This design was run with a modified .lib file in place of the original IHP SG13G2 PDK's. Gate delays, capacitances and power were changed (see the excerpt below), so these are not the results of the original IHP SG13G2. The PDK's .lef, .gds and wire RC files are unchanged.

$ cat src/rtl/g15_io_pkg.sv
// Shared G-15 I/O types: destination tags, 5-bit character codes, the
// tagged character record carried through the character FIFO, and the
// slow-output receiver FSM state encoding.
package g15_io_pkg;

  typedef enum logic [1:0] {
    DEST_TYPE       = 2'd0,
    DEST_TAPE_PUNCH = 2'd1,
    DEST_CARD_PUNCH = 2'd2
  } io_dest_t;

  typedef logic [4:0] g15_char_t;

  typedef struct packed {
    io_dest_t  dest;
    g15_char_t code;
  } io_char_t;

  typedef enum logic [1:0] {
    IDLE    = 2'd0,
    CAPTURE = 2'd1,
    BUSY    = 2'd2
  } rx_state_t;

  // Card punch wins over tape punch; neither selected means typewriter.
  function automatic io_dest_t decode_dest(input logic card, input logic punch);
    io_dest_t d;
    d = DEST_TYPE;
    if (card) d = DEST_CARD_PUNCH;
    else if (punch) d = DEST_TAPE_PUNCH;
    return d;
  endfunction

endpackage

$ cat src/rtl/io_char_fifo.sv
// Synchronous FIFO of tagged G-15 characters. Shared by the slow-output
// receiver and intended for the photo-reader side as well.
// Handshake: a pop is honoured only when not empty; a push is accepted when
// not full, or when full and a pop happens on the same clock (the pop frees
// the slot). No bypass: data pushed into an empty FIFO appears on dout the
// following clock.
module io_char_fifo
  import g15_io_pkg::*;
#(
  parameter int DEPTH = 8
) (
  input  logic                     clk,
  input  logic                     rst_n,
  input  logic                     push,
  input  logic                     pop,
  input  io_char_t                 din,
  output io_char_t                 dout,
  output logic                     full,
  output logic                     empty,
  output logic [$clog2(DEPTH):0]   count
);

  localparam int AW = $clog2(DEPTH);

  io_char_t        mem [DEPTH];
  logic [AW-1:0]   wr_ptr;
  logic [AW-1:0]   rd_ptr;
  logic            do_pop;
  logic            do_push;

  assign empty   = (count == '0);
  assign full    = (count == (AW+1)'(DEPTH));
  assign do_pop  = pop & ~empty;
  assign do_push = push & (~full | do_pop);
  assign dout    = mem[rd_ptr];

  // Pointers wrap naturally because DEPTH is a power of two.
  always_ff @(posedge clk) begin
    if (!rst_n) begin
      wr_ptr <= '0;
      rd_ptr <= '0;
      count  <= '0;
    end else begin
      if (do_push) wr_ptr <= wr_ptr + AW'(1);
      if (do_pop)  rd_ptr <= rd_ptr + AW'(1);
      case ({do_push, do_pop})
        2'b10:   count <= count + (AW+1)'(1);
        2'b01:   count <= count - (AW+1)'(1);
        default: count <= count;
      endcase
    end
  end

  // Storage array, written only on accepted pushes.
  always_ff @(posedge clk) begin
    if (do_push) mem[wr_ptr] <= din;
  end

endmodule

$ cat src/rtl/slow_out_rx.sv
// Device-side receiver for the G-15 slow-output path. Detects TYPE_PULSE
// rising edges on CLOCK_TICK, captures the 5-bit code and destination,
// queues it for the host and reports mechanism busy time as DEVICE_BUSY.
// Optional feature macro: SLOW_OUT_RX_CHAR_COUNT_EN adds char_total, a
// 16-bit wrapping count of characters accepted into the FIFO.
// Host handshake: char_valid/char_ready, transfer when both are high;
// char_code/char_dest hold while char_valid & ~char_ready.
module slow_out_rx
  import g15_io_pkg::*;
#(
  parameter int FIFO_DEPTH = 8,
  parameter int TYPE_TICKS = 6
) (
  input  logic                          CLK,
  input  logic                          rst_n,
  input  logic                          CLOCK_TICK,
  input  logic                          TYPE_PULSE,
  input  logic                          PUNCH_SIGNAL,
  input  logic                          CARD_PUNCH_SIGNAL,
  input  logic                          MAG1_OUT,
  input  logic                          MAG2_OUT,
  input  logic                          MAG3_OUT,
  input  logic                          MAG4_OUT,
  input  logic                          MAG5_OUT,
  output logic                          char_valid,
  input  logic                          char_ready,
  output logic [4:0]                    char_code,
  output logic [1:0]                    char_dest,
  output logic                          DEVICE_BUSY,
  output logic                          overflow,
  output logic [$clog2(FIFO_DEPTH):0]   fifo_count,
`ifdef SLOW_OUT_RX_CHAR_COUNT_EN
  output logic [15:0]                   char_total,
`endif
  output logic [1:0]                    fsm_state
);

  rx_state_t  state;
  rx_state_t  state_next;
  logic       tp_q;
  logic       edge_det;
  io_char_t   cap_q;
  io_char_t   head;
  logic [7:0] busy_cnt;
  logic       push;
  logic       pop;
  logic       full;
  logic       empty;

  assign edge_det = CLOCK_TICK & TYPE_PULSE & ~tp_q;

  // TYPE_PULSE history, advanced only on bit-time ticks.
  always_ff @(posedge CLK) begin
    if (!rst_n) tp_q <= 1'b0;
    else if (CLOCK_TICK) tp_q <= TYPE_PULSE;
  end

  // Latch code and destination on the detected strobe edge.
  always_ff @(posedge CLK) begin
    if (!rst_n) begin
      cap_q <= '0;
    end else if (edge_det) begin
      cap_q.dest <= decode_dest(CARD_PUNCH_SIGNAL, PUNCH_SIGNAL);
      cap_q.code <= {MAG5_OUT, MAG4_OUT, MAG3_OUT, MAG2_OUT, MAG1_OUT};
    end
  end

  // FSM state register.
  always_ff @(posedge CLK) begin
    if (!rst_n) state <= IDLE;
    else state <= state_next;
  end

  // Next state: an edge during BUSY is still captured (restarts busy time).
  always_comb begin
    state_next = state;
    case (state)
      IDLE:    if (edge_det) state_next = CAPTURE;
      CAPTURE: state_next = BUSY;
      BUSY: begin
        if (edge_det) state_next = CAPTURE;
        else if (CLOCK_TICK && busy_cnt <= 8'd1) state_next = IDLE;
      end
      default: state_next = IDLE;
    endcase
  end

  // Busy time: reload when a character is pushed, count ticks down in BUSY.
  always_ff @(posedge CLK) begin
    if (!rst_n) busy_cnt <= '0;
    else if (state == CAPTURE) busy_cnt <= 8'(TYPE_TICKS);
    else if (state == BUSY && CLOCK_TICK && busy_cnt != '0) busy_cnt <= busy_cnt - 8'd1;
  end

  assign push = (state == CAPTURE);
  assign pop  = char_valid & char_ready;

  io_char_fifo #(.DEPTH(FIFO_DEPTH)) u_fifo (
    .clk   (CLK),
    .rst_n (rst_n),
    .push  (push),
    .pop   (pop),
    .din   (cap_q),
    .dout  (head),
    .full  (full),
    .empty (empty),
    .count (fifo_count)
  );

  assign char_valid  = ~empty;
  assign char_code   = empty ? 5'd0 : head.code;
  assign char_dest   = empty ? 2'd0 : head.dest;
  assign DEVICE_BUSY = (state != IDLE);
  assign fsm_state   = state;

  // Sticky loss flag: push into a full FIFO with no pop to make room.
  always_ff @(posedge CLK) begin
    if (!rst_n) overflow <= 1'b0;
    else if (push && full && !pop) overflow <= 1'b1;
  end

`ifdef SLOW_OUT_RX_CHAR_COUNT_EN
  // Count characters actually accepted into the FIFO; wraps at 16 bits.
  always_ff @(posedge CLK) begin
    if (!rst_n) char_total <= '0;
    else if (push && (!full || pop)) char_total <= char_total + 16'd1;
  end
`endif

endmodule

$ cat config.mk
export PLATFORM = ihp-sg13g2
export DESIGN_NAME = slow_out_rx
export DESIGN_NICKNAME = d
export VERILOG_FILES = /design/src/rtl/g15_io_pkg.sv /design/src/rtl/io_char_fifo.sv /design/src/rtl/slow_out_rx.sv
export SDC_FILE = /design/constraint.sdc
export NUM_CORES = 1
export LEC_CHECK = 0
export BUFFER_PORTS_ARGS = -buffer_cell sg13g2_buf_2
export CAP_MARGIN = 20
export CORE_MARGIN = 24
export CORE_UTILIZATION = 35
export CTS_CLUSTER_DIAMETER = 150
export CTS_CLUSTER_SIZE = 6
export DETAILED_ROUTE_END_ITERATION = 8
export LIB_FILES = /design/modified/sg13g2_stdcell_typ_1p20V_25C.lib
export PLACE_DENSITY_LB_ADDON = 0.25
export RECOVER_POWER = 25
export SETUP_SLACK_MARGIN = 0.02
export SLEW_MARGIN = 20
export SYNTH_ARGS = -nofsm -noshare
export SYNTH_HDL_FRONTEND = slang
export SYNTH_SLANG_ARGS = --single-unit
$ cat constraint.sdc
create_clock -name CLK -period 2.3 [get_ports CLK]
set_input_delay 0.115 -clock CLK [delete_from_list [all_inputs] [get_ports CLK]]
set_output_delay 0.115 -clock CLK [all_outputs]
set_load 0.01 [all_outputs]
$ cat ihp-sg13g2_excerpts/config.mk
# Excerpt of ihp-sg13g2/config.mk
# A value set with ?= is a default, which the design's own settings replace.
export DONT_USE_CELLS += \
sg13g2_lgcp_1 \
sg13g2_sighold \
sg13g2_slgcp_1 \
sg13g2_dfrbp_2
export IO_PLACER_V ?= Metal2
export IO_PLACER_H ?= Metal3
export CORE_MARGIN ?= 17.5
export PLACE_DENSITY ?= 0.65
export MIN_ROUTING_LAYER    ?= Metal2
export MAX_ROUTING_LAYER    ?= Metal5
$ cat ihp-sg13g2_excerpts/tech.lef
# Excerpt of ihp-sg13g2/lef/sg13g2_tech.lef
LAYER Metal1
  TYPE ROUTING ;
  DIRECTION HORIZONTAL ;
  PITCH 0.42 ;
  WIDTH 0.16 ;
END Metal1
LAYER Metal2
  TYPE ROUTING ;
  DIRECTION VERTICAL ;
  PITCH 0.48 ;
  WIDTH 0.20 ;
END Metal2
LAYER Metal3
  TYPE ROUTING ;
  DIRECTION HORIZONTAL ;
  PITCH 0.42 ;
  WIDTH 0.20 ;
END Metal3
LAYER Metal4
  TYPE ROUTING ;
  DIRECTION VERTICAL ;
  PITCH 0.48 ;
  WIDTH 0.20 ;
END Metal4
LAYER Metal5
  TYPE ROUTING ;
  DIRECTION HORIZONTAL ;
  PITCH 0.42 ;
  WIDTH 0.20 ;
END Metal5
# Excerpt of ihp-sg13g2/lef/sg13g2_stdcell.lef
SITE CoreSite
  CLASS CORE ;
  SIZE 0.48 BY 3.78 ;
END CoreSite
$ cat ihp-sg13g2_excerpts/setRC.tcl
# Excerpt of ihp-sg13g2/setRC.tcl
# kohm/um and pF/um, for estimates until the routed wires are extracted.
set_layer_rc -layer Metal2 -resistance 2.53519E-03 -capacitance 1.69121E-04
set_layer_rc -layer Metal3 -resistance 1.54329E-03 -capacitance 1.82832E-04
set_layer_rc -layer Metal4 -resistance 6.31424E-04 -capacitance 1.66454E-04
set_layer_rc -layer Metal5 -resistance 6.84051E-04 -capacitance 8.57431E-05
set_wire_rc -signal -resistance 2.07259E-03 -capacitance 1.73072E-04
set_wire_rc -clock -resistance 2.48603E-03 -capacitance 1.44812E-04
$ cat ihp-sg13g2_excerpts/modified/cells.lib
/* modified .lib: these are not the original PDK's values */
/* Excerpt of the modified library that the flow read. Cells: for some kinds of gate, the type with
   the most total area after synthesis (run 1). Some cells of the worst setup path after layout (run
   1) are included. Some of that path's arcs have their delay table, with only the index points near
   the path's slews and loads. Of an arc's conditions, only those that set its delay on the path are
   kept. Further tables are examples, with their first few index points only. Other cells,
   attributes and tables are omitted. */
/* /design/modified/sg13g2_stdcell_typ_1p20V_25C.lib (modified) */
library (sg13g2_stdcell_typ_1p20V_25C) {
  delay_model : table_lookup;
  capacitive_load_unit (1,pf);
  leakage_power_unit : "1pW";
  time_unit : "1ns";
  voltage_unit : "1V";
  nom_voltage : 1.2;
  power_lut_template (POWER_7x7ds1) {
    variable_1 : input_transition_time;
    variable_2 : total_output_net_capacitance;
  }
  lu_table_template (TIMING_DELAY_7x7ds1) {
    variable_1 : input_net_transition;
    variable_2 : total_output_net_capacitance;
  }
  power_lut_template (passive_POWER_7x1ds1) {
    variable_1 : input_transition_time;
  }
  cell (sg13g2_a21oi_1) {
    area : 9.072;
    cell_leakage_power : 120.201;
    pin (Y) {
      direction : "output";
      function : "!((A1*A2)+B1)";
      timing () {
        related_pin : "A2";
        timing_sense : negative_unate;
        timing_type : combinational;
        cell_fall (TIMING_DELAY_7x7ds1) {
          index_1 ("0.0186, 0.0966");
          index_2 ("0.001, 0.0234, 0.039");
          values ( \
            "0.0279849, 0.0884755, 0.129442", \
            "0.0464161, 0.112373, 0.153679" \
          );
        }
      }
      internal_power () {
        related_pin : "B1";
        rise_power (POWER_7x7ds1) {
          index_1 ("0.0186, 0.0966");
          index_2 ("0.001, 0.0234, 0.039");
          values ( \
            "0.00205045, 0.00245955, 0.00242181", \
            "0.0019961, 0.00223201, 0.00227592" \
          );
        }
      }
    }
    pin (A1) {
      direction : "input";
      capacitance : 0.00331531;
    }
    pin (A2) {
      direction : "input";
      capacitance : 0.00335444;
    }
    pin (B1) {
      direction : "input";
      capacitance : 0.00316612;
    }
  }
  cell (sg13g2_and4_2) {
    area : 16.3296;
    cell_leakage_power : 394.211;
    pin (X) {
      direction : "output";
      function : "(A*B*C*D)";
      timing () {
        related_pin : "A";
        timing_sense : positive_unate;
        timing_type : combinational;
        cell_rise (TIMING_DELAY_7x7ds1) {
          index_1 ("0.0186, 0.0966");
          index_2 ("0.001, 0.0468");
          values ( \
            "0.085362, 0.145066", \
            "0.104536, 0.164371" \
          );
        }
      }
    }
    pin (A) {
      direction : "input";
      capacitance : 0.00310951;
    }
    pin (B) {
      direction : "input";
      capacitance : 0.00326528;
    }
    pin (C) {
      direction : "input";
      capacitance : 0.00326241;
    }
    pin (D) {
      direction : "input";
      capacitance : 0.0032712;
    }
  }
  cell (sg13g2_buf_2) {
    area : 9.072;
    cell_leakage_power : 197.884;
    pin (X) {
      direction : "output";
      function : "A";
      timing () {
        related_pin : "A";
        timing_sense : positive_unate;
        timing_type : combinational;
        cell_fall (TIMING_DELAY_7x7ds1) {
          index_1 ("0.0186, 0.0966");
          index_2 ("0.001, 0.0468");
          values ( \
            "0.0415124, 0.0833462", \
            "0.0661835, 0.108901" \
          );
        }
      }
    }
    pin (A) {
      direction : "input";
      capacitance : 0.00303834;
    }
  }
  cell (sg13g2_dfrbpq_1) {
    area : 48.9888;
    cell_leakage_power : 857.667;
    pin (Q) {
      direction : "output";
      function : "IQ";
      timing () {
        related_pin : "CLK";
        timing_sense : non_unate;
        timing_type : rising_edge;
        cell_rise (TIMING_DELAY_7x7ds1) {
          index_1 ("0.0186, 0.0966, 0.174");
          index_2 ("0.0648, 0.108, 0.18");
          values ( \
            "0.19531, 0.264645, 0.380167", \
            "0.217295, 0.286675, 0.402271", \
            "0.2321, 0.301458, 0.417009" \
          );
        }
      }
    }
    pin (CLK) {
      direction : "input";
      capacitance : 0.00307434;
      internal_power () {
        rise_power (passive_POWER_7x1ds1) {
          index_1 ("0.0186, 0.0966");
          values ( \
            "0.0110468, 0.0106605" \
          );
        }
      }
    }
    pin (D) {
      direction : "input";
      capacitance : 0.00157578;
    }
    pin (RESET_B) {
      direction : "input";
      capacitance : 0.00564619;
    }
    ff (IQ,IQN) {
      clear : "RESET_B'";
      clocked_on : "CLK";
      next_state : "D";
    }
  }
  cell (sg13g2_inv_1) {
    area : 5.4432;
    cell_leakage_power : 73.0837;
    pin (Y) {
      direction : "output";
      function : "!(A)";
      timing () {
        related_pin : "A";
        timing_sense : negative_unate;
        timing_type : combinational;
        cell_rise (TIMING_DELAY_7x7ds1) {
          index_1 ("0.0186, 0.0966, 0.174");
          index_2 ("0.001, 0.0234, 0.039");
          values ( \
            "0.0127501, 0.0526361, 0.0794449", \
            "0.0246967, 0.078975, 0.106852", \
            "0.0306648, 0.0998386, 0.130967" \
          );
        }
      }
    }
    pin (A) {
      direction : "input";
      capacitance : 0.00346961;
    }
  }
  cell (sg13g2_mux2_1) {
    area : 18.144;
    cell_leakage_power : 537.019;
    pin (X) {
      direction : "output";
      function : "(!S*A0)+(S*A1)";
      internal_power () {
        related_pin : "S";
        rise_power (POWER_7x7ds1) {
          index_1 ("0.0186, 0.0966");
          index_2 ("0.001, 0.0234");
          values ( \
            "0.00753372, 0.00784962", \
            "0.00745791, 0.00775779" \
          );
        }
      }
    }
    pin (A0) {
      direction : "input";
      capacitance : 0.00289177;
    }
    pin (A1) {
      direction : "input";
      capacitance : 0.00299999;
    }
    pin (S) {
      direction : "input";
      capacitance : 0.00525232;
    }
  }
  cell (sg13g2_mux4_1) {
    area : 38.1024;
    pin (X) {
      direction : "output";
      function : "(A0*(!S0*!S1))+(A1*(S0*!S1))+(A2*(!S0*S1))+(A3*(S0*S1))";
      timing () {
        related_pin : "S0";
        timing_sense : negative_unate;
        timing_type : combinational;
        when : "(A2 * !A3 * S1)";
        cell_fall (TIMING_DELAY_7x7ds1) {
          index_1 ("0.0966, 0.174, 0.3294");
          index_2 ("0.001, 0.0234");
          values ( \
            "0.185198, 0.249032", \
            "0.205151, 0.268916", \
            "0.23451, 0.298124" \
          );
        }
      }
    }
    pin (A0) {
      direction : "input";
      capacitance : 0.0028937;
    }
    pin (A1) {
      direction : "input";
      capacitance : 0.00287013;
    }
    pin (A2) {
      direction : "input";
      capacitance : 0.00289229;
    }
    pin (A3) {
      direction : "input";
      capacitance : 0.00295652;
    }
    pin (S0) {
      direction : "input";
      capacitance : 0.00857873;
    }
    pin (S1) {
      direction : "input";
      capacitance : 0.00521877;
    }
  }
  cell (sg13g2_nand2_1) {
    area : 7.2576;
    cell_leakage_power : 146.242;
    pin (Y) {
      direction : "output";
      function : "!(A*B)";
    }
    pin (A) {
      direction : "input";
      capacitance : 0.00398258;
    }
    pin (B) {
      direction : "input";
      capacitance : 0.00410981;
    }
  }
  cell (sg13g2_nand2b_1) {
    area : 9.072;
    pin (Y) {
      direction : "output";
      function : "!(!A_N*B)";
      timing () {
        related_pin : "B";
        timing_sense : negative_unate;
        timing_type : combinational;
        cell_rise (TIMING_DELAY_7x7ds1) {
          index_1 ("0.0186, 0.0966");
          index_2 ("0.001, 0.0234");
          values ( \
            "0.0141246, 0.0488631", \
            "0.0282632, 0.0722671" \
          );
        }
      }
    }
    pin (A_N) {
      direction : "input";
      capacitance : 0.00309421;
    }
    pin (B) {
      direction : "input";
      capacitance : 0.00417501;
    }
  }
  cell (sg13g2_nor2_1) {
    area : 7.2576;
    cell_leakage_power : 82.9235;
    pin (Y) {
      direction : "output";
      function : "!(A+B)";
      timing () {
        related_pin : "A";
        timing_sense : negative_unate;
        timing_type : combinational;
        cell_rise (TIMING_DELAY_7x7ds1) {
          index_1 ("0.0186, 0.0966, 0.174");
          index_2 ("0.001, 0.0234");
          values ( \
            "0.0255882, 0.105479", \
            "0.0400225, 0.124464", \
            "0.0478655, 0.14103" \
          );
        }
      }
    }
    pin (A) {
      direction : "input";
      capacitance : 0.00316231;
    }
    pin (B) {
      direction : "input";
      capacitance : 0.00303582;
    }
  }
  cell (sg13g2_o21ai_1) {
    area : 9.072;
    cell_leakage_power : 203.89;
    pin (Y) {
      direction : "output";
      function : "!((A1+A2)*B1)";
      timing () {
        related_pin : "A1";
        timing_sense : negative_unate;
        timing_type : combinational;
        cell_rise (TIMING_DELAY_7x7ds1) {
          index_1 ("0.0186, 0.0966, 0.174");
          index_2 ("0.001, 0.0234");
          values ( \
            "0.0588205, 0.196792", \
            "0.0839065, 0.225308", \
            "0.100218, 0.249713" \
          );
        }
      }
    }
    pin (A1) {
      direction : "input";
      capacitance : 0.00374242;
    }
    pin (A2) {
      direction : "input";
      capacitance : 0.00370807;
    }
    pin (B1) {
      direction : "input";
      capacitance : 0.00356269;
    }
  }
  cell (sg13g2_or3_1) {
    area : 12.7008;
    cell_leakage_power : 213.365;
    pin (X) {
      direction : "output";
      function : "(A+B+C)";
      timing () {
        related_pin : "A";
        timing_sense : positive_unate;
        timing_type : combinational;
        cell_rise (TIMING_DELAY_7x7ds1) {
          index_1 ("0.0186, 0.0966, 0.174");
          index_2 ("0.001, 0.0234, 0.039");
          values ( \
            "0.0516451, 0.105758, 0.140726", \
            "0.0843536, 0.138782, 0.173718", \
            "0.106591, 0.161893, 0.196798" \
          );
        }
      }
    }
    pin (A) {
      direction : "input";
      capacitance : 0.0025164;
    }
    pin (B) {
      direction : "input";
      capacitance : 0.0024518;
    }
    pin (C) {
      direction : "input";
      capacitance : 0.00233099;
    }
  }
  cell (sg13g2_tiehi) {
    area : 7.2576;
    cell_leakage_power : 70.26;
    pin (L_HI) {
      direction : "output";
      function : "1";
    }
  }
  cell (sg13g2_xnor2_1) {
    area : 14.5152;
    cell_leakage_power : 368.11;
    pin (Y) {
      direction : "output";
      function : "!(A^B)";
      timing () {
        related_pin : "A";
        timing_sense : non_unate;
        timing_type : combinational;
        cell_rise (TIMING_DELAY_7x7ds1) {
          index_1 ("0.0186, 0.0966");
          index_2 ("0.001, 0.0234, 0.039");
          values ( \
            "0.0500444, 0.171502, 0.254239", \
            "0.0753828, 0.201096, 0.284169" \
          );
        }
      }
    }
    pin (A) {
      direction : "input";
      capacitance : 0.00736454;
    }
    pin (B) {
      direction : "input";
      capacitance : 0.00666569;
    }
  }
}
The following results are with the modified .lib, not the original.
==> Cells and area after synthesis (run 1), for the excerpt's cell types <==
{ "synth_cells_by_type": {"columns": ["cell_type", "n", "area_um2"], "rows": [
  ["dfrbpq_1", 88, 4311.0],
  ["mux2_1", 58, 1052.4],
  ["mux4_1", 14, 533.4],
  ["a21oi_1", 24, 217.7],
  ["nand2_1", 20, 145.2],
  ["nand2b_1", 16, 145.2],
  ["nor2_1", 19, 137.9],
  ["o21ai_1", 15, 136.1],
  ["xnor2_1", 4, 58.1],
  ["buf_2", 6, 54.4],
  ["or3_1", 4, 50.8],
  ["and4_2", 3, 49.0],
  ["inv_1", 6, 32.7],
  ["tiehi", 1, 7.3],
  ["other types (19)", 52, 557.0],
  ["total", 330, 7488.0]
]} }

==> Slew, load and delay along the final worst setup path (run 1) <==
Extracted parasitics: loads include the wires, and delays are computed at the effective capacitance, not at the whole load.
{ "layout_path_start": {"path_kind": "flip-flop to output port", "launch_clk_at_ns": 0.2040} }
{ "layout_path_arcs": {"columns": ["cell_type", "arc", "edge_in_out", "input_wire_delay_ns", "input_transition_ns", "load_pF", "arc_delay_ns", "out_arrival_ns"], "rows": [
  ["dfrbpq_1", "CLK -> Q", "rise -> rise", 0.0000, 0.0183, 0.0901, 0.2334, 0.4374],
  ["buf_1", "A -> X", "rise -> rise", 0.0030, 0.2122, 0.1046, 0.2745, 0.7148],
  ["mux4_1", "S0 -> X", "rise -> fall", 0.0010, 0.2905, 0.0046, 0.2373, 0.9531],
  ["nand2b_1", "B -> Y", "fall -> rise", 0.0000, 0.0372, 0.0050, 0.0240, 0.9771],
  ["a21oi_1", "A2 -> Y", "rise -> fall", 0.0000, 0.0200, 0.0076, 0.0462, 1.0234],
  ["buf_2", "A -> X", "fall -> fall", 0.0001, 0.0406, 0.0144, 0.0606, 1.0841]
]} }
{ "layout_path_end": {"arrival_time_ns": 1.0844, "required_ns": 2.1850, "slack_ns": 1.1006} }

The following results are with the modified .lib, not the original.
==> results of run 1 <==
[layout by cell type (no fill, tap or decap), types with 4 or more instances in the layout]
cell and count:
dfrbpq_1 88, tiehi 88, mux2_1 58, buf_1 27, buf_2 26, a21oi_1 24
nor2_1 20, nand2_1 20, nand2b_1 16, buf_16 16, o21ai_1 15, mux4_1 14
nor3_1 9, nand3_1 7, inv_1 6, or3_1 4, xor2_1 4, xnor2_1 4
[worst max-delay path: stages (launching register included)]
cell      delay, ps
dfrbpq_1        230
buf_1           270
mux4_1          240
nand2b_1         20
a21oi_1          50
buf_2            60
[timing repair]
item / 4_1_cts / 5_1_grt
hold buffers: 1 / 1
endpoints found under the hold margin: 1 / 1
endpoints found under the setup margin: 0 / 0
[sequential cells by signal (all words and copies together), names as in the netlist, named ones only]
name / flops
busy_cnt: 8
u_fifo.rd_ptr: 3
u_fifo.count: 4
tp_q: 1
overflow: 1
u_fifo.wr_ptr: 3
fsm_state: 2
u_fifo.mem: 56
cap_q: 7
[metal layers]
layer	global-route usage (%)	share of wire [%]
Metal3	8.22	48
Metal5	0	0
Metal4	0	0.92
Metal2	11.1	51
[through the flow]
stage	hold WS [ps]	utilization (%)	instance area [sq um]
floorplan	151	-	8120
global placement	160	39.8	8340
detailed placement	162	39.8	8340
CTS	11.3	43.8	9180
global route	2.64	43.8	9180
finish	17.6	43.8	9180
[final cells by class]
cell class                 count  share of cell area (%)
tie                           88                    6.96
timing repair buffer          47                    4.27
clock buffer                  25                    8.95
sequential                    88                    47.0
inverter                       6                   0.356
multi-input combinational    220                    32.5
[where the power goes]
group | total, mW | switching (mW) | internal, mW
combinational | 0.294 | 0.158 | 0.136
sequential | 2.21 | 0.0503 | 2.16
clock | 2.04 | 0.533 | 1.51
total | 4.54 | 0.742 | 3.80
[logic make-up after synthesis]
group / count (synthesis) / synth area share, %
DFF: 88 / 57.6
muxes: 72 / 21.2
xor gates and xnor gates: 8 / 1.55
and+or+nand+nor: 100 / 12.3
AOI/OAI and AO/OA: 40 / 4.89
other: 1 / 0.0969
buffers and inverters: 21 / 2.45
[final timing paths]
kind / start / end / slack (ps) / cells past startpoint
worst min-delay path: MAG5_OUT / cap_q[4] / 20 / 3
worst max register to register: u_fifo.count[1] / u_fifo.mem[1][3] / 1360 / 5
worst min register to register: overflow / overflow / 170 / 2
worst max-delay path: register / char_code[2] / 1100 / 5
==> flow_summary.ini, run 1 <==
[timing]
clock.fmax_mhz = 834
hold_viol = 0
fin_setup_tns_ps = 0
min_period_over_period_pct = 52.1
rsz0062_at_grt = no
tightest_slew_ps = 336
layout_setup_ws_ps = 1100
drv_fanout = 1
layout_min_cycle_time_ps = 1200
worst_clock_skew_ps = 13.0
relSlewSlack_pct = 86.6
slew_violations = 0
final-setup-viol-count = 0

[global_routing]
grt_max_degree = 17
grt_overflow = 0
antenna_found_initial = 0
track_usage_pct = 4.76
grt_pass1_wl_mm = 19.6
grt_pass1_vias = 2912

[detailed_routing]
dr_total_vias = 2706
wl_per_cell_um = 26.3
wl_metal2_mm = 6.32
drc = 0
wl_metal3_mm = 6.02
ant_nets = 0
wirelength_mm = 12.5
drt_iter0_drc = 88
routed-wl-metal4_um = 114
first_pass_iters = 5
vias_per_cell = 5.71

[status]
status = finished, violations left
violations = max-fanout violations

[layout]
area_delta_synth_final_pct = 22.6
fin_nets = 480
antenna_cells = 0
finalNonFillerCells = 474
fillers = 1256
multi_input_area_sq_um = 2980
post_route_cells_drive_above_1_share_pct = 10.3
seqCellArea_sq_um = 4310

[clock_tree]
clockBufferDepth = 2
root_buffer = buf_8
clock-sinks = 88
cts_tree = done
path_clk_slew_ps = 20
h-tree-depth = 4
postCtsSetupBuffers = 0
insertion_delay_ps = 210
numCtsBuffers = 17
cts_resized = 0

[synthesis]
avgSynthCellArea_sq_um = 22.7
yosysMostFrequentCell = dfrbpq_1
synthTopCellsByArea = dfrbpq_1 58%, mux2_1 14%, mux4_1 7.1%, a21oi_1 2.9%, nand2_1 1.9%
synth-seq-cells = 88
yosysUniqueCellTypes = 33
syn_inst = 330
yosys_warnings = 1
synth_common_cells = 88 x dfrbpq_1, 58 x mux2_1, 24 x a21oi_1
yosysTopAreaCell = dfrbpq_1
syn_area_sq_um = 7490
yosys.area.top_type_share_pct = 57.6
ys_seq_area_share_pct = 57.6
synthFlopType = dfrbpq_1

[floorplanning]
start_util_pct = 35.7
core_area_sq_um = 21000
die_w_um = 194
num_tap_cells = 0
io_pins = 28
rows = 38
die_height_um = 194
die-area_sq_um = 37700

[critical_path]
startpoint_type = register
crit_arrival_ps = 1080
worst_ep_required_time_ps = 2180
crit_type = reg2out
end_kind = primary output
worst-path-max-fanout = 8

[placed_design]
place_worst_setup_slack_ps = 1300
dp_hpwl_mm = 9.23
routabilityCongestion = 0.504
dp_cells = 447
port-buffer-count = 27

[pwr]
power.total_mw = 4.54
p_leak_nw = 987
ir_drop_mv = 5.18
power_density_nw_per_um2 = 495

[job]
max-cap-violations = 0

[worst_hold_path]
min_path_type = in2reg
(Power assumes the default switching activity.)
==> inputs of run 2 (changes only) <==
- clock period: 2.3 -> 1.2 ns (I/O delays scaled with it)
The following results are with the modified .lib, not the original.
==> run 2 against run 1 <==
Against the previous run:
- the flow still finishes with violations (max-fanout violations)
- sequential cell count unchanged
- worst setup slack worse by 880 ps
- die area unchanged
- via count up 0.96%
- combinational power up 100%
- first-iteration DRC count down 33%
- sequential share of layout area down 1.0 points
- utilization up 0.97 points
- global-route usage down 0.066 points
- design area up 2.2%
- count of clock-buffer cells in the layout unchanged
- worst hold slack better by 40 ps
- critical path type unchanged
==> flow_summary.ini, run 2 (synthesis gave the netlist of run 1 again) <==
[clock_tree]
cts_tree = done
cts_resized = 0
clock-sinks = 88
clockBufferDepth = 2
insertion_delay_ps = 210
numCtsBuffers = 17
h-tree-depth = 4
root_buffer = buf_8
postCtsSetupBuffers = 0
path_clk_slew_ps = 20

[detailed_routing]
wl_metal2_mm = 6.15
drc = 0
wl_per_cell_um = 25.2
first_pass_iters = 4
routed-wl-metal4_um = 112
wirelength_mm = 12.3
wl_metal3_mm = 6.02
drt_iter0_drc = 59
vias_per_cell = 5.61
ant_nets = 0
dr_total_vias = 2732

[layout]
fin_nets = 493
top_register = u_fifo.mem
antenna_cells = 0
largest_reg_flops = 56
area_delta_synth_final_pct = 25.3
reg.largest.list = u_fifo.mem: 56 flops, busy_cnt: 8 flops, cap_q: 7 flops
post_route_cells_drive_above_1_share_pct = 10.5
layout_common_cells = 88 x dfrbpq_1, 88 x tiehi, 58 x mux2_1, 28 x buf_1, 27 x buf_2

[critical_path]
worst-path-max-fanout = 8
crit_family = buffers and inverters
end_kind = primary output
startpoint_type = register
critPathBufInv = 3
crit_chain = buf_8, buf_2, mux4_1, nand2b_1, a21oi_1, buf_2
critical_path.most_common_cell = buf_2
worst_ep_required_time_ps = 1140
crit_type = reg2out
crit_arrival_ps = 920
worst_path_largest_cell_delay_ps = 210
r2r-start = u_fifo.count[1]
cpMaxStageDelayCell = dfrbpq_1

[placed_design]
port-buffer-count = 27
dp_hpwl_mm = 9.19
routabilityCongestion = 0.502

[worst_hold_path]
holdCritStartpoint = char_ready
min_path_type = in2reg

[timing]
hold_ws_ps = 57.6
final-setup-viol-count = 0
tightest_slew_ps = 307
fin_setup_tns_ps = 0
layout_min_cycle_time_ps = 978
drv_fanout = 1
relSlewSlack_pct = 87.8
slew_violations = 0
clock.fmax_mhz = 1020
hold_viol = 0
rsz0062_at_grt = no
worst_clock_skew_ps = 8.70
min_period_over_period_pct = 81.5

[status]
violations = max-fanout violations
status = finished, violations left

[pwr]
ir_drop_mv = 13.5
power.total_mw = 8.72
power_density_nw_per_um2 = 929
p_leak_nw = 981

[floorplanning]
die_w_um = 194
die_height_um = 194
rows = 38
start_util_pct = 35.7
num_tap_cells = 0
core_area_sq_um = 21000
die-area_sq_um = 37700
io_pins = 28

[global_routing]
track_usage_pct = 4.69
grt_pass1_vias = 3023
grt_overflow = 0
grt_pass1_wl_mm = 19.5
grt_max_degree = 17
antenna_found_initial = 0

[job]
max-cap-violations = 0
-- run 2: cell types whose count changed in the layout (fill, tap and decap cells not counted), sizes merged --
cell,before,now
dlygate4sd3,2,12
buf,70,73
-- run 2: worst paths after layout --
check             depth (start not counted)                to  slack [ps]
setup reg to reg                          5  u_fifo.mem[1][2]         260
hold / removal                            4          overflow          60
hold reg to reg                           2          overflow         160
setup / recovery                          6      char_dest[0]         220
-- run 2: where the power goes --
part / switching [mW] / internal (mW) / total [mW]
Sequential: 0.0911 / 4.13 / 4.23
Combinational: 0.313 / 0.287 / 0.600
Clock: 1.01 / 2.89 / 3.89
Total: 1.41 / 7.31 / 8.72
-- run 2: layout make-up --
| cell class | count | area [sq um] |
|---|---|---|
| Tie cell | 88 | 639 |
| Inverter | 6 | 32.7 |
| Fill cell | 1219 | 11600 |
| Timing Repair Buffer | 60 | 595 |
| Sequential cell | 88 | 4310 |
| Multi-Input combinational cell | 220 | 2980 |
| Clock buffer | 25 | 822 |
-- run 2: stage by stage --
stage                     instance area, sq um  setup slack (ps)  util [%]  instances
after floorplan                           8120               397         -        417
after global placement                    8380               286      40.0        450
after detailed placement                  8380               243      40.0        450
after CTS                                 9400               193      44.9        487
after global routing                      9380               154      44.8        487
final                                     9380               222      44.8        487
-- run 2: per-layer routing --
metal	share of wire, %	global-route usage (%)
Metal5	0	0
Metal4	0.91	0
Metal3	49	8.45
Metal2	50	10.5
-- run 2: timing repair --
item | CTS | global route
hold endpoints to repair | 12 | 0
endpoints found under the setup margin | 0 | 0
hold buffers | 12 | 0
-- run 2: tightest hold or removal path, cell delays in order --
cell,delay (ps)
buf_2,70
nor3_1,50
a21oi_1,50
nor2_1,20
==> inputs of run 3 (changes only) <==
- clock period: 1.2 -> 0.9 ns (I/O delays scaled with it)
The following results are with the modified .lib, not the original.
==> run 3 against run 2 <==
Against the previous run:
- the run still ends with max-fanout violations unresolved
- total power rose by 35%
- non-clock buffer count rose by 12
- largest power group unchanged
- sequential cell count did not move
- critical endpoint is now u_fifo.mem[1][0]
==> flow_summary.ini, run 3 (synthesis gave the netlist of run 1 again) <==
[critical_path]
r2r-start = u_fifo.count[0]
end_kind = register
worst-path-max-fanout = 7
worst_ep_required_time_ps = 1030
r2r_cells = 6
path_depth = 6
endpoint = u_fifo.mem[1][0]
worst_path_largest_cell_delay_ps = 160
crit_chain = or3_1, or3_2, nand3_1, or3_1, buf_2, mux2_1
cpMaxStageDelayCell = or3_1
reg2reg_to = u_fifo.mem[1][0]
crit_family = simple AND/OR/NAND/NOR gates
worstSetupStartpoint = u_fifo.count[0]
startpoint_type = register
crit_type = reg2reg
critPathBufInv = 1
critical_path.most_common_cell = or3_1
crit_arrival_ps = 970
r2r_slack_ps = 60

[pwr]
combinationalPowerShare_pct = 7.9
switching_share_pct = 16.4
power_density_nw_per_um2 = 1230
p_switching_mw = 1.92
p_clk_share_pct = 44.3
seqPwrFrac_pct = 47.8
p_int_mw = 9.81
p_leak_nw = 974
ir_drop_mv = 14.6

[layout]
final_common_cell = tiehi
fin_nets = 505
finalNonFillerCells = 499
layout_common_cells = 88 x tiehi, 87 x dfrbpq_1, 58 x mux2_1, 33 x buf_2, 29 x buf_1
design_area_sq_um = 9540
fin_util_pct = 45.5
antenna_cells = 0
reg.largest.list = u_fifo.mem: 56 flops, busy_cnt: 8 flops, cap_q: 7 flops
post_route_cells_drive_above_1_share_pct = 13.0
largest_reg_flops = 56
area_delta_synth_final_pct = 27.5
top_register = u_fifo.mem

[placed_design]
port-buffer-count = 27
routabilityCongestion = 0.501
post_dp_cell_area_sq_um = 8410
dp_hpwl_mm = 9.03
dp_cells = 455

[floorplanning]
start_util_pct = 35.7
die_w_um = 194
die-area_sq_um = 37700
die_height_um = 194
rows = 38
num_tap_cells = 0
core_area_sq_um = 21000
io_pins = 28

[global_routing]
grt_pass1_vias = 2977
grt_max_degree = 17
track_usage_pct = 4.67
grt_overflow = 0
grt_pass1_wl_mm = 19.5
antenna_found_initial = 0

[clock_tree]
insertion_delay_ps = 200
numCtsBuffers = 17
clockBufferDepth = 2
clock-sinks = 88
path_clk_slew_ps = 20
h-tree-depth = 4
cts_tree = done
root_buffer = buf_8

[timing]
clock.fmax_mhz = 1200
worst_clock_skew_ps = 8.59
tightest_slew_ps = 210
rsz0062_at_grt = no
hold_ws_ps = 54.2
fin_setup_tns_ps = 0
layout_min_cycle_time_ps = 836
relSlewSlack_pct = 91.6
min_period_over_period_pct = 92.9
drv_fanout = 1
final-setup-viol-count = 0
hold_viol = 0
slew_violations = 0

[detailed_routing]
wirelength_mm = 12.5
ant_nets = 0
drt_iter0_drc = 88
drc = 0
first_pass_iters = 5
vias_per_cell = 5.52
dr_total_vias = 2755
wl_per_cell_um = 25.1

[worst_hold_path]
min_path_type = in2reg

[status]
violations = max-fanout violations
status = finished, violations left

[job]
max-cap-violations = 0
## run 3: cell count changes in the layout (fill, tap and decap cells not counted), sizes merged
cell	delta
buf	+10
dlygate4sd2	+1
dlygate4sd3	+1
## run 3: tightest hold or removal path: cells and delay by family
| family | cells | cell delay (ps) |
|---|---|---|
| buf+inv | 1 | 70 |
| simple gates | 2 | 70 |
| xor+xnor | 1 | 70 |
## run 3: worst min-delay path by stage
stage,depth (start not counted),end,from
3_5_place_dp,3,cap_q[1],MAG2_OUT
2_1_floorplan,1,busy_cnt[2],rst_n
5_1_grt,4,u_fifo.count[3],char_ready
6_report,4,u_fifo.rd_ptr[2],char_ready
3_3_place_gp,3,cap_q[1],MAG2_OUT
4_1_cts,4,u_fifo.rd_ptr[2],char_ready
## run 3: area by class of cell
class                   instances  area, sq um
clock buffers                  25          822
fillers                      1197        11400
inverters                       6         32.7
multi-input cells             220         3010
flip-flops and latches         88         4310
tie cells                      88          639
repair buffers                 72          731
## run 3: layer usage
layer | track usage (%) | vias up | part of all wire (%) | wire length, um
Metal1 | - | 1508 | - | -
Metal2 | 11.0 | 1224 | 52 | 6550
Metal3 | 7.97 | 23 | 47 | 5860
Metal4 | 0 | 0 | 0.85 | 107
Metal5 | 0 | - | 0 | 0
## run 3: power groups by stage
stage / Sequential, mW / Combinational (mW) / Clock [mW]
CTS: 5.61 / 0.879 / 5.26
finish: 5.61 / 0.928 / 5.20
floorplan: 5.64 / 0.546 / 0
detailed placement: 5.64 / 0.816 / 0
global route: 5.62 / 1.02 / 5.41
global placement: 5.63 / 0.810 / 0
## run 3: repair_timing
item | CTS | global route
hold endpoints to repair | 16 | 0
setup buffers | 1 | 4
hold buffers | 14 | 0
setup endpoints to repair | 10 | 21
resized for setup | 3 | 8
pin swaps | 1 | 1
## run 3: stage by stage
stage / power [mW] / setup WS, ps
5_1_grt: 12.0 / 5.82
4_1_cts: 11.7 / 44.8
3_5_place_dp: 6.45 / 0.465
2_1_floorplan: 6.18 / 97.4
6_report: 11.7 / 64.2
3_3_place_gp: 6.44 / 18.4
